### config.mk
export PLATFORM = ihp-sg13g2
export DESIGN_NAME = branch_unit
export DESIGN_NICKNAME = d
export VERILOG_FILES = /design/src/rtl/branch_unit_pkg.sv /design/src/rtl/branch_cond_eval.sv /design/src/rtl/branch_unit.sv
export SDC_FILE = /design/constraint.sdc
export NUM_CORES = 1
export LEC_CHECK = 0
export BUFFER_PORTS_ARGS = -buffer_cell sg13g2_buf_4
export CORE_UTILIZATION = 51
export CTS_BUF_LIST = sg13g2_buf_8 sg13g2_buf_16
export DETAILED_ROUTE_END_ITERATION = 8
export PLACE_DENSITY_LB_ADDON = 0.12
export SKIP_CTS_REPAIR_TIMING = 1
export SYNTH_ARGS = -nofsm -noshare
export SYNTH_HDL_FRONTEND = slang
export SYNTH_SLANG_ARGS = --single-unit
### constraint.sdc
create_clock -name clk -period 1.65 [get_ports clk]
set_input_delay 0.0825 -clock clk [delete_from_list [all_inputs] [get_ports clk]]
set_output_delay 0.0825 -clock clk [all_outputs]
set_load 0.005 [all_outputs]
### src/rtl/branch_unit_pkg.sv
// Shared encodings and types for the branch unit: op/condition codes,
// PC-source selects, BHT reset state and the NZCV flag bundle.
package branch_unit_pkg;

  localparam logic [2:0] BCOND_OP_NONE   = 3'd0;
  localparam logic [2:0] BCOND_OP_BRANCH = 3'd1;
  localparam logic [2:0] BCOND_OP_ALU    = 3'd2;
  localparam logic [2:0] BCOND_OP_NOINC  = 3'd3;
  localparam logic [2:0] BCOND_OP_ZERO   = 3'd4;
  localparam logic [2:0] BCOND_OP_NZERO  = 3'd5;
  localparam logic [2:0] BCOND_OP_COND   = 3'd6;

  localparam logic [4:0] BCOND_EQ = 5'd0;
  localparam logic [4:0] BCOND_NE = 5'd1;
  localparam logic [4:0] BCOND_CS = 5'd2;
  localparam logic [4:0] BCOND_CC = 5'd3;
  localparam logic [4:0] BCOND_MI = 5'd4;
  localparam logic [4:0] BCOND_PL = 5'd5;
  localparam logic [4:0] BCOND_VS = 5'd6;
  localparam logic [4:0] BCOND_VC = 5'd7;
  localparam logic [4:0] BCOND_HI = 5'd8;
  localparam logic [4:0] BCOND_LS = 5'd9;
  localparam logic [4:0] BCOND_GE = 5'd10;
  localparam logic [4:0] BCOND_LT = 5'd11;
  localparam logic [4:0] BCOND_GT = 5'd12;
  localparam logic [4:0] BCOND_LE = 5'd13;
  localparam logic [4:0] BCOND_AL = 5'd14;
  localparam logic [4:0] BCOND_NV = 5'd15;

  localparam logic [1:0] BRANCH_SRC_INC    = 2'b00;
  localparam logic [1:0] BRANCH_SRC_TARGET = 2'b01;
  localparam logic [1:0] BRANCH_SRC_ALU    = 2'b10;
  localparam logic [1:0] BRANCH_SRC_HOLD   = 2'b11;

  localparam logic [1:0] BHT_RESET_STATE = 2'b01;

  typedef struct packed {
    logic n;
    logic z;
    logic c;
    logic v;
  } nzcv_t;

  // 2-bit saturating up/down step for the history counters.
  function automatic logic [1:0] sat_step(input logic [1:0] cnt, input logic up);
    logic [1:0] nxt;
    nxt = cnt;
    if (up && cnt != 2'b11)       nxt = cnt + 2'b01;
    else if (!up && cnt != 2'b00) nxt = cnt - 2'b01;
    return nxt;
  endfunction

endpackage

### src/rtl/branch_cond_eval.sv
// Combinational condition-code evaluator: 5-bit condition plus NZCV gives
// a single "condition holds" bit. Undefined codes never hold.
module branch_cond_eval
  import branch_unit_pkg::*;
(
  input  logic [4:0] cond,
  input  nzcv_t      flags,
  output logic       holds
);

  always_comb begin
    holds = 1'b0;
    case (cond)
      BCOND_EQ: holds = flags.z;
      BCOND_NE: holds = !flags.z;
      BCOND_CS: holds = flags.c;
      BCOND_CC: holds = !flags.c;
      BCOND_MI: holds = flags.n;
      BCOND_PL: holds = !flags.n;
      BCOND_VS: holds = flags.v;
      BCOND_VC: holds = !flags.v;
      BCOND_HI: holds = flags.c && !flags.z;
      BCOND_LS: holds = !flags.c || flags.z;
      BCOND_GE: holds = (flags.n == flags.v);
      BCOND_LT: holds = (flags.n != flags.v);
      BCOND_GT: holds = !flags.z && (flags.n == flags.v);
      BCOND_LE: holds = flags.z || (flags.n != flags.v);
      BCOND_AL: holds = 1'b1;
      default:  holds = 1'b0;
    endcase
  end

endmodule

### src/rtl/branch_unit.sv
// Branch resolution at the EX/MEM boundary: NZCV register, PC-source select,
// bimodal history table with lookup/update ports, mispredict statistics.
module branch_unit
  import branch_unit_pkg::*;
#(
  parameter int PC_WIDTH     = 64,
  parameter int BHT_IDX_BITS = 6,
  parameter int CNT_WIDTH    = 32
) (
  input  logic                 clk,
  input  logic                 reset_n,
  input  logic [PC_WIDTH-1:0]  lookup_pc,
  output logic                 pred_taken,
  input  logic                 valid,
  input  logic                 stall,
  input  logic [PC_WIDTH-1:0]  pc,
  input  logic [2:0]           branch_op,
  input  logic [4:0]           conditional_branch,
  input  logic                 predicted,
  input  logic                 set_flags,
  input  logic                 zero,
  input  logic                 negative,
  input  logic                 overflow,
  input  logic                 carry,
  output logic [1:0]           branch_src,
  output logic                 mispredict,
  output logic [3:0]           flags,
  output logic [CNT_WIDTH-1:0] branch_count,
  output logic [CNT_WIDTH-1:0] mispredict_count
);

  localparam int BHT_ENTRIES = 1 << BHT_IDX_BITS;
  localparam logic [CNT_WIDTH-1:0] CNT_MAX = '1;

  nzcv_t alu_flags, eff_flags, flags_q, flags_d;
  logic  cond_holds, eligible, taken, upd;
  logic [BHT_IDX_BITS-1:0] lookup_idx, upd_idx;
  logic [1:0] bht_q [BHT_ENTRIES];
  logic [1:0] bht_d [BHT_ENTRIES];
  logic [CNT_WIDTH-1:0] branch_count_q, branch_count_d;
  logic [CNT_WIDTH-1:0] mispredict_count_q, mispredict_count_d;
  logic pc_unused;

  assign alu_flags = '{n: negative, z: zero, c: carry, v: overflow};
  // Same-cycle bypass so a flag-setting op can feed its own conditional branch.
  assign eff_flags = (valid && set_flags) ? alu_flags : flags_q;

  branch_cond_eval u_cond (
    .cond  (conditional_branch),
    .flags (eff_flags),
    .holds (cond_holds)
  );

  always_comb begin
    branch_src = BRANCH_SRC_INC;
    if (valid) begin
      case (branch_op)
        BCOND_OP_BRANCH: branch_src = BRANCH_SRC_TARGET;
        BCOND_OP_ALU:    branch_src = BRANCH_SRC_ALU;
        BCOND_OP_NOINC:  branch_src = BRANCH_SRC_HOLD;
        BCOND_OP_ZERO:   branch_src = zero  ? BRANCH_SRC_TARGET : BRANCH_SRC_INC;
        BCOND_OP_NZERO:  branch_src = !zero ? BRANCH_SRC_TARGET : BRANCH_SRC_INC;
        BCOND_OP_COND:   branch_src = cond_holds ? BRANCH_SRC_TARGET : BRANCH_SRC_INC;
        default:         branch_src = BRANCH_SRC_INC;
      endcase
    end
  end

  assign eligible   = valid && (branch_op == BCOND_OP_ZERO || branch_op == BCOND_OP_NZERO ||
                                branch_op == BCOND_OP_COND);
  assign taken      = (branch_src == BRANCH_SRC_TARGET);
  assign mispredict = eligible && (taken != predicted);
  assign upd        = eligible && !stall;

  assign lookup_idx = lookup_pc[BHT_IDX_BITS+1:2];
  assign upd_idx    = pc[BHT_IDX_BITS+1:2];
  // Reads the registered table: a same-index update is not visible until next cycle.
  assign pred_taken = bht_q[lookup_idx][1];
  assign pc_unused  = ^{lookup_pc[PC_WIDTH-1:BHT_IDX_BITS+2], lookup_pc[1:0],
                        pc[PC_WIDTH-1:BHT_IDX_BITS+2], pc[1:0]};

  always_comb begin
    flags_d            = flags_q;
    branch_count_d     = branch_count_q;
    mispredict_count_d = mispredict_count_q;
    for (int i = 0; i < BHT_ENTRIES; i++) bht_d[i] = bht_q[i];
    if (valid && set_flags && !stall) flags_d = alu_flags;
    if (upd) begin
      bht_d[upd_idx] = sat_step(bht_q[upd_idx], taken);
      if (branch_count_q != CNT_MAX) branch_count_d = branch_count_q + CNT_WIDTH'(1);
      if (mispredict && mispredict_count_q != CNT_MAX)
        mispredict_count_d = mispredict_count_q + CNT_WIDTH'(1);
    end
  end

  always_ff @(posedge clk) begin
    if (!reset_n) begin
      flags_q            <= '0;
      branch_count_q     <= '0;
      mispredict_count_q <= '0;
      for (int i = 0; i < BHT_ENTRIES; i++) bht_q[i] <= BHT_RESET_STATE;
    end else begin
      flags_q            <= flags_d;
      branch_count_q     <= branch_count_d;
      mispredict_count_q <= mispredict_count_d;
      for (int i = 0; i < BHT_ENTRIES; i++) bht_q[i] <= bht_d[i];
    end
  end

  assign flags            = flags_q;
  assign branch_count     = branch_count_q;
  assign mispredict_count = mispredict_count_q;

endmodule

==> results of run 1 <==
-- cell usage after synthesis, drive strengths merged --
cell type / n
mux4: 34
nand2b: 4
a21o: 6
mux2: 42
nor2b: 12
dfrbpq: 196
inv: 84
nand2: 101
xnor2: 12
or2: 2
and2: 33
or3: 10
a22oi: 25
or4: 2
nor4: 4
nand4: 14
nand3: 28
and3: 11
o21ai: 95
xor2: 23
tiehi: 1
buf: 94
nor2: 141
a221oi: 77
and4: 10
a21oi: 95
nand3b: 1
nor3: 22
-- kinds of logic after synthesis --
kind of cell	Yosys count	synth area share (%)
and+or+nand+nor	395	16.7
AOI/OAI and AO/OA	298	15.8
buffers and inverters	178	7.13
muxes	76	10.2
xor gates and xnor gates	35	2.52
DFF	196	47.6
other	1	0.0360
-- registers in the layout, summed over array words and instances, names as in the netlist --
signal and flops:
bht_q 128, mispredict_count 32, branch_count 32, flags 4
-- worst min path at each step --
stage | to | cells after the start
after floorplan | flags[0] | 2
after global placement | flags[1] | 3
after detailed placement | flags[1] | 3
after CTS | flags[1] | 3
after global routing | flags[0] | 4
final | flags[2] | 4
-- power breakdown --
| group | switching, uW | internal [uW] |
|---|---|---|
| Sequential | 4.41 | 6220 |
| Combinational | 434 | 374 |
| Clock | 1510 | 2890 |
-- worst max-delay path: stages (launching register included) --
cell	delay, ps
dfrbpq_2	190
buf_1	70
mux2_1	110
mux4_1	210
nand4_1	60
nand3_1	120
or3_2	200
xnor2_1	100
buf_1	90
and3_1	120
buf_4	90
-- layout make-up --
| cell class | count | area, um^2 | area share (%) |
|---|---|---|---|
| sequential | 196 | 9630 | 36.3 |
| inverter | 84 | 457 | 1.72 |
| timing repair buffer | 370 | 4230 | 15.9 |
| tie | 196 | 1420 | 5.36 |
| multi-input combinational | 804 | 9260 | 34.9 |
| clock inverter | 6 | 32.7 | 0.123 |
| clock buffer | 49 | 1500 | 5.67 |
-- metal layers --
| layer | routed length (um) | vias up | part of all wire, % | global-route usage (%) |
|---|---|---|---|---|
| Metal1 | - | 5249 | - | - |
| Metal2 | 24200 | 4695 | 53 | 27.2 |
| Metal3 | 19900 | 319 | 43 | 17.2 |
| Metal5 | 0 | - | 0 | 0 |
| Metal4 | 1910 | 0 | 4.1 | 0.168 |
-- through the flow --
stage	cell area [um^2]	hold slack [ps]	power (uW)	setup WS [ps]	util, %
floorplan	21600	192	6730	-35.5	-
global placement	24400	267	6990	-249	62.5
detailed placement	24400	272	7000	-270	62.5
CTS	25900	-130	11400	-284	66.5
global route	26500	11.8	11700	-309	68.1
finish	26500	34.3	11400	-176	68.1
==> out/metrics.csv, run 1 <==
stage,metric,value,unit
run_status,status,"complete, but fails checks",
run_status,violations,"fanout limit, setup timing",
critical_path,reg2reg_slack,-150,ps
placed_design,place_hpwl,35200,um
cells_and_area,final_common_cell,tiehi,
critical_path,arrival,1740,ps
worst_hold_path,hold_class,input pin to register,
routing,first_pass_iters,4,
floorplanning,ios,218,
worst_hold_path,hold_path_startpoint,set_flags,
clock_tree,cts_tree,done,
synth,yosysUniqueCellTypes,39,
global_route,antenna_found_initial,0,
clock_tree,numClockSinks,196,
placed_design,port_buffers,101,
timing,finalCriticalPeriod,1830,ps
routing,routed_wl,46000,um
critical_path,timing.rr.start,mispredict_count[17],
critical_path,worstPathRequired,1570,ps
synth,netlist_top_cells_area,"dfrbpq_1 (48%), mux4_1 (6.4%), a221oi_1 (5.5%), nor2_1 (5.0%), o21ai_1 (4.3%)",
timing,hold_violations,0,
power_and_ir_drop,ir_drop,0.0114,V
routing,avgViaCountPerCell,6.02,
floorplanning,rows,52,
cells_and_area,drive_gt1_share,16.5,%
timing,finalSetupViolCount,149,
synth,synth_top_area_share,47.6,%
global_route,gr-total-overflow,0,
timing,rsz0062_at_grt,yes,
placed_design,finalWeightedCongestion,0.518,
synth,syn_avg_cell_area,17.1,um^2
timing,slew_headroom,85.4,%
critical_path,cp-startpoint,flags[3],
floorplanning,core-area,39000,um^2
global_route,grt_pass1_wl,70300,um
global_route,grt_pass1_vias,10427,
global_route,track_usage,10.9,%
synth,ys_seq_elements,196,
cells_and_area,n_antenna_cell,0,
timing,drv_fanout,1,
clock_tree,cts_buffer_depth,3,
timing,fmax,548,MHz
critical_path,timing.rr.end,mispredict_count[20],
timing,timing.final.max_slew_violations,0,
timing,worst_pin_slew,366,ps
critical_path,cp_max_fo,3,
routing,vias,10263,
placed_design,dp_cells,1620,
synth,postSynthCellCount,1179,
clock_tree,clock_latency,380,ps
floorplanning,die_w,234,um
cells_and_area,area_delta_synth_final,31.6,%
cells_and_area,stdcell_count,1705,
timing,fin_ws,-176,ps
synth,synth_area,20200,um^2
routing,drtIter0Drc,648,
timing,fin_crit_sh,111,%
critical_path,critPathKind,register to output port,
routing,drc_errors,0,
critical_path,crit_end,mispredict,
floorplanning,tap_cells,0,
cells_and_area,final_cell_mix,"tiehi (196), dfrbpq_1 (183), buf_1 (177)",
synth,synth_top_area_cell,dfrbpq_1,
power_and_ir_drop,powerDensity,431,nW/um^2
clock_tree,cts_buffers,49,
routing,ant_nets,0,
timing,setup_tns,-11710,ps
clock_tree,cts-root-buf,buf_8,
floorplanning,die-height,234,um
critical_path,r2r_cells,12,
clock_tree,htree_levels,5,
timing,finalClockSkew,11.0,ps
floorplanning,die-area,54700,um^2
global_route,grt_max_degree,17,
critical_path,start_kind,register,
cells_and_area,fillers,1848,
synth,yosysWarningCount,1,
synth,yosysSeqAreaShare,47.6,%
floorplanning,initial_utilization,51.8,%
routing,avgRoutedWirePerCell,27.0,um
critical_path,end_kind,output port,
clock_tree,clkTransAtPathRegs,30,ps
power_and_ir_drop,p_leak,0.961,uW
cells_and_area,nNetsFinal,1847,
job,drv_cap,0,
Power figures use the tool's default switching activity.
==> run 2, diff against run 1 <==
--- a/config.mk
+++ b/config.mk
@@ -10,7 +10,6 @@
 export CTS_BUF_LIST = sg13g2_buf_8 sg13g2_buf_16
 export DETAILED_ROUTE_END_ITERATION = 8
 export PLACE_DENSITY_LB_ADDON = 0.12
-export SKIP_CTS_REPAIR_TIMING = 1
 export SYNTH_ARGS = -nofsm -noshare
 export SYNTH_HDL_FRONTEND = slang
 export SYNTH_SLANG_ARGS = --single-unit
==> run 2 against run 1 <==
  * The flow still finishes with violations (fanout limit, setup timing)
  * Flip-flop and latch count is the same
  * Global-route usage grew 0.19 points
  * Clock skew shrank 0.58 ps
  * Core utilization grew 1.8 points
  * Worst setup slack lost 3.3 ps
  * Critical path depth is the same
==> out/metrics.csv, run 2 (synthesis results as in run 1) <==
stage,metric,value,unit
run_status,status,"complete, but fails checks",
run_status,violations,"fanout limit, setup timing",
critical_path,worstPathRequired,1860,ps
global_route,grt_pass1_vias,10541,
clock_tree,clock_latency,380,ps
cells_and_area,largest_reg_flops,128,
routing,first_pass_iters,6,
timing,hold_violations,0,
floorplanning,ios,218,
clock_tree,cts_buffers,49,
clock_tree,clkTransAtPathRegs,30,ps
placed_design,port_buffers,101,
critical_path,start_kind,register,
timing,fin_ws,-179,ps
cells_and_area,final_cell_mix,"tiehi (196), buf_1 (188), dfrbpq_1 (183)",
worst_hold_path,hold_path_startpoint,set_flags,
timing,worst_pin_slew,360,ps
floorplanning,core-area,39000,um^2
clock_tree,numClockSinks,196,
timing,drv_fanout,1,
clock_tree,cts-root-buf,buf_8,
floorplanning,die-height,234,um
timing,fin_crit_sh,111,%
global_route,grt.metal2_usage,27.8,%
critical_path,crit_end,bht_q[11][1],
floorplanning,rows,52,
placed_design,dp_slack,-270,ps
cells_and_area,stdcell_count,1720,
critical_path,timing.rr.end,bht_q[11][1],
critical_path,critPathKind,register to register,
timing,finalSetupViolCount,161,
routing,drtIter0Drc,698,
cells_and_area,nNetsFinal,1862,
timing,slew_headroom,85.6,%
clock_tree,cts_buffer_depth,3,
global_route,gr-total-overflow,0,
global_route,antenna_found_initial,0,
timing,finalCriticalPeriod,1830,ps
cells_and_area,n_antenna_cell,0,
global_route,grt_pass1_wl,71600,um
power_and_ir_drop,p_leak,0.938,uW
global_route,grt-busiest-layer,Metal2,
cells_and_area,postLayoutCoreUtil,69.9,%
timing,finalClockSkew,10.4,ps
power_and_ir_drop,powerDensity,426,nW/um^2
global_route,use_metal4,0.319,%
timing,timing.final.max_slew_violations,0,
cells_and_area,final_common_cell,tiehi,
critical_path,arrival,2040,ps
placed_design,finalWeightedCongestion,0.518,
global_route,grt_util_metal3,17.3,%
floorplanning,initial_utilization,51.8,%
critical_path,cp-startpoint,bht_q[11][1],
global_route,track_usage,11.1,%
floorplanning,die-area,54700,um^2
global_route,grt_max_degree,17,
cells_and_area,area_delta_synth_final,35.0,%
routing,avgRoutedWirePerCell,27.2,um
power_and_ir_drop,ir_drop,0.0108,V
timing,rsz0062_at_grt,yes,
critical_path,timing.rr.start,bht_q[11][1],
routing,avgViaCountPerCell,6.03,
critical_path,cp_max_fo,7,
routing,drc_errors,0,
clock_tree,htree_levels,5,
worst_hold_path,hold_class,input pin to register,
critical_path,end_kind,register,
floorplanning,tap_cells,0,
critical_path,r2r_cells,10,
placed_design,dp_cells,1620,
clock_tree,cts_tree,done,
routing,vias,10368,
timing,whs,31.1,ps
job,drv_cap,0,
placed_design,place_hpwl,35200,um
routing,routed_wl,46700,um
floorplanning,die_w,234,um
routing,ant_nets,0,
cells_and_area,drive_gt1_share,16.6,%
critical_path,reg2reg_slack,-180,ps
cells_and_area,largest_register,bht_q,
timing,fmax,547,MHz
[run 2: layout make-up]
type / instances / area [um^2]
fill: 1789 / 11700
sequential: 196 / 9630
multi-input combinational: 804 / 9250
timing repair buffer: 385 / 4940
clock buffer: 49 / 1500
tie: 196 / 1420
inverter: 84 / 457
clock inverter: 6 / 32.7
[run 2: how the worst min path moves through the flow]
stage / slack [ps] / depth (start not counted) / end
after floorplan: 190 / 2 / flags[0]
after global placement: 270 / 3 / flags[1]
after detailed placement: 270 / 3 / flags[1]
after CTS: 1 / 4 / flags[2]
after global routing: 10 / 4 / flags[0]
final: 30 / 4 / flags[0]
[run 2: critical path: stages, from the launching register on]
cell and delay, ps:
dfrbpq_1 190, inv_1 60, mux4_1 200, o21ai_1 180
a221oi_1 140, a22oi_1 240, nor2_2 80, or2_2 210
buf_16 120, buf_16 80, a221oi_1 150
[run 2: where the power goes]
group | total (uW) | switching [uW] | internal (uW)
combinational | 980 | 463 | 517
clock | 4400 | 1510 | 2890
sequential | 6230 | 4.38 | 6220
[run 2: metrics by stage]
| step | TNS, ps | area (um^2) | power, uW |
|---|---|---|---|
| after floorplan | -237 | 21600 | 6730 |
| after global placement | -26510 | 24400 | 6990 |
| after detailed placement | -29770 | 24400 | 7000 |
| after CTS | -15080 | 26400 | 11400 |
| after global routing | -34900 | 27200 | 11900 |
| final | -17910 | 27200 | 11600 |
[run 2: timing repair]
action,4_1_cts,5_1_grt
hold endpoints to repair,9,0
resized for setup,43,57
pin swaps,26,98
hold buffers,5,0
cloned,0,0
setup buffers,25,22
setup endpoints to repair,159,177
[run 2: routing by layer]
layer	share of wire, %	routed length (um)
Metal5	0.12	56
Metal2	52	24400
Metal4	4.9	2300
Metal3	43	20000
==> run 3, diff against run 2 <==
--- a/config.mk
+++ b/config.mk
@@ -5,10 +5,10 @@
 export SDC_FILE = /design/constraint.sdc
 export NUM_CORES = 1
 export LEC_CHECK = 0
-export BUFFER_PORTS_ARGS = -buffer_cell sg13g2_buf_4
-export CORE_UTILIZATION = 51
+export CORE_UTILIZATION = 55
 export CTS_BUF_LIST = sg13g2_buf_8 sg13g2_buf_16
 export DETAILED_ROUTE_END_ITERATION = 8
+export DONT_BUFFER_PORTS = 1
 export PLACE_DENSITY_LB_ADDON = 0.12
 export SYNTH_ARGS = -nofsm -noshare
 export SYNTH_HDL_FRONTEND = slang
==> run 3 against run 2 <==
  * The flow still finishes with violations (fanout limit, setup timing)
  * Worst hold slack gained 23 ps
  * Sequential share of layout area up 2.8 points
  * Die area decreased by 6.2%
  * Via count shrank 6.9%
  * Combinational power is 18% lower
  * Flip-flop and latch count stayed put
  * Worst setup slack improved by 61 ps
  * Critical path type unchanged
  * Largest power group unchanged
  * Highest routed layer unchanged
==> out/metrics.csv, run 3 (synthesis results as in run 1) <==
stage,metric,value,unit
clock_tree,cts_buffers,49,
timing,fmax,566,MHz
cells_and_area,nNetsFinal,1704,
global_route,grt_max_degree,45,
clock_tree,htree_levels,5,
routing,first_pass_iters,5,
cells_and_area,largest_register,bht_q,
routing,routed_wl,43300,um
timing,worst_pin_slew,368,ps
run_status,status,"complete, but fails checks",
timing,finalClockSkew,6.78,ps
clock_tree,clkTransAtPathRegs,30,ps
critical_path,start_kind,register,
cells_and_area,final_common_cell,tiehi,
timing,drv_fanout,1,
floorplanning,tap_cells,0,
timing,fin_crit_sh,107,%
power_and_ir_drop,ir_drop,0.0108,V
clock_tree,cts_tree,done,
cells_and_area,fillers,1654,
clock_tree,numClockSinks,196,
routing,drc_errors,0,
critical_path,cp_max_fo,7,
timing,finalSetupViolCount,152,
routing,vias,9650,
timing,fin_ws,-118,ps
placed_design,port_buffers,0,
run_status,violations,"fanout limit, setup timing",
global_route,gr-total-overflow,0,
cells_and_area,drive_gt1_share,10.4,%
routing,drtIter0Drc,601,
clock_tree,clock_latency,380,ps
routing,ant_nets,0,
critical_path,critPathKind,register to register,
critical_path,worstPathRequired,1900,ps
job,drv_cap,0,
global_route,grt_pass1_wl,66400,um
routing,avgRoutedWirePerCell,27.7,um
critical_path,arrival,2010,ps
timing,slew_headroom,85.3,%
floorplanning,core-area,36100,um^2
timing,whs,53.9,ps
floorplanning,rows,50,
cells_and_area,area_delta_synth_final,25.1,%
worst_hold_path,hold_class,input pin to register,
power_and_ir_drop,powerDensity,452,nW/um^2
floorplanning,initial_utilization,55.9,%
global_route,antenna_found_initial,0,
placed_design,dp_slack,-164,ps
timing,rsz0062_at_grt,yes,
floorplanning,die-area,51300,um^2
floorplanning,ios,218,
cells_and_area,final_cell_mix,"tiehi (196), dfrbpq_1 (185), buf_1 (144)",
clock_tree,cts-root-buf,buf_8,
floorplanning,die_w,226,um
critical_path,end_kind,register,
cells_and_area,largest_reg_flops,128,
routing,avgViaCountPerCell,6.18,
floorplanning,die-height,226,um
power_and_ir_drop,p_leak,0.849,uW
timing,hold_violations,0,
clock_tree,cts_buffer_depth,3,
timing,timing.final.max_slew_violations,0,
placed_design,place_hpwl,31200,um
global_route,grt_pass1_vias,9615,
cells_and_area,n_antenna_cell,0,
placed_design,finalWeightedCongestion,0.512,
timing,finalCriticalPeriod,1770,ps
global_route,track_usage,11.0,%
-- run 3: changes by cell type in the layout (fill, tap and decap cells not counted), moves of 3 or more --
cell           change
buf_4             -98
nor2_2             +3
buf_16            -10
dlygate4sd3_1     +13
nor2_1             -3
buf_1             -44
buf_8              +8
buf_2             -27
-- run 3: path summary, 6_finish.rpt --
check                           slack, ps  cells past startpoint                    to                 from
worst max-delay path                 -120                     11  mispredict_count[11]  mispredict_count[3]
worst min register to register        320                      2          bht_q[16][1]         bht_q[16][1]
worst min-delay path                   50                      3          bht_q[45][0]                pc[4]
worst max register to register       -120                     11  mispredict_count[11]  mispredict_count[3]
-- run 3: area by class of cell --
type,instances,area [um^2],share of cell area (%)
clock buffers,49,1500,5.96
clock inverters,6,32.7,0.129
inverters,84,457,1.81
multi-input cells,804,9290,36.8
flip-flops and latches,196,9620,38.1
tie cells,196,1420,5.64
repair buffers,227,2900,11.5
-- run 3: through the flow --
stage	power [uW]	cell area, um^2	setup TNS, ps	util [%]	instances
after floorplan	6730	21600	-237	-	1374
after global placement	6870	22400	-10780	62.0	1459
after detailed placement	6880	22400	-13460	62.0	1459
after CTS	11300	24700	-4100	68.5	1546
after global routing	11700	25200	-28740	69.9	1562
final	11400	25200	-6830	69.9	1562
-- run 3: critical path: stages (launching register included) --
cell and delay [ps]:
dfrbpq_2 180, and4_1 170, and2_1 100, and4_1 170, and3_1 150, o21ai_1 80, or3_1 150, mux2_2 220
buf_8 110, buf_8 70, or3_1 160, a21oi_2 80
-- run 3: routing by layer --
metal,up-vias,routed length (um),GRT usage [%]
Metal2,4392,22100,27.1
Metal1,4950,-,-
Metal4,4,2170,0.589
Metal5,-,28,0
Metal3,304,19000,17.5
-- run 3: repair_timing --
| item | in CTS | in global routing |
|---|---|---|
| pin swaps | 90 | 39 |
| endpoints found under the setup margin | 160 | 177 |
| endpoints found under the hold margin | 41 | 3 |
| hold buffers | 17 | 1 |
| setup buffers | 16 | 19 |
| resized for setup | 51 | 42 |
-- run 3: power by group --
part	switching, uW	internal (uW)
sequential	4.02	6220
clock	1490	2890
combinational	374	426
total	1870	9540
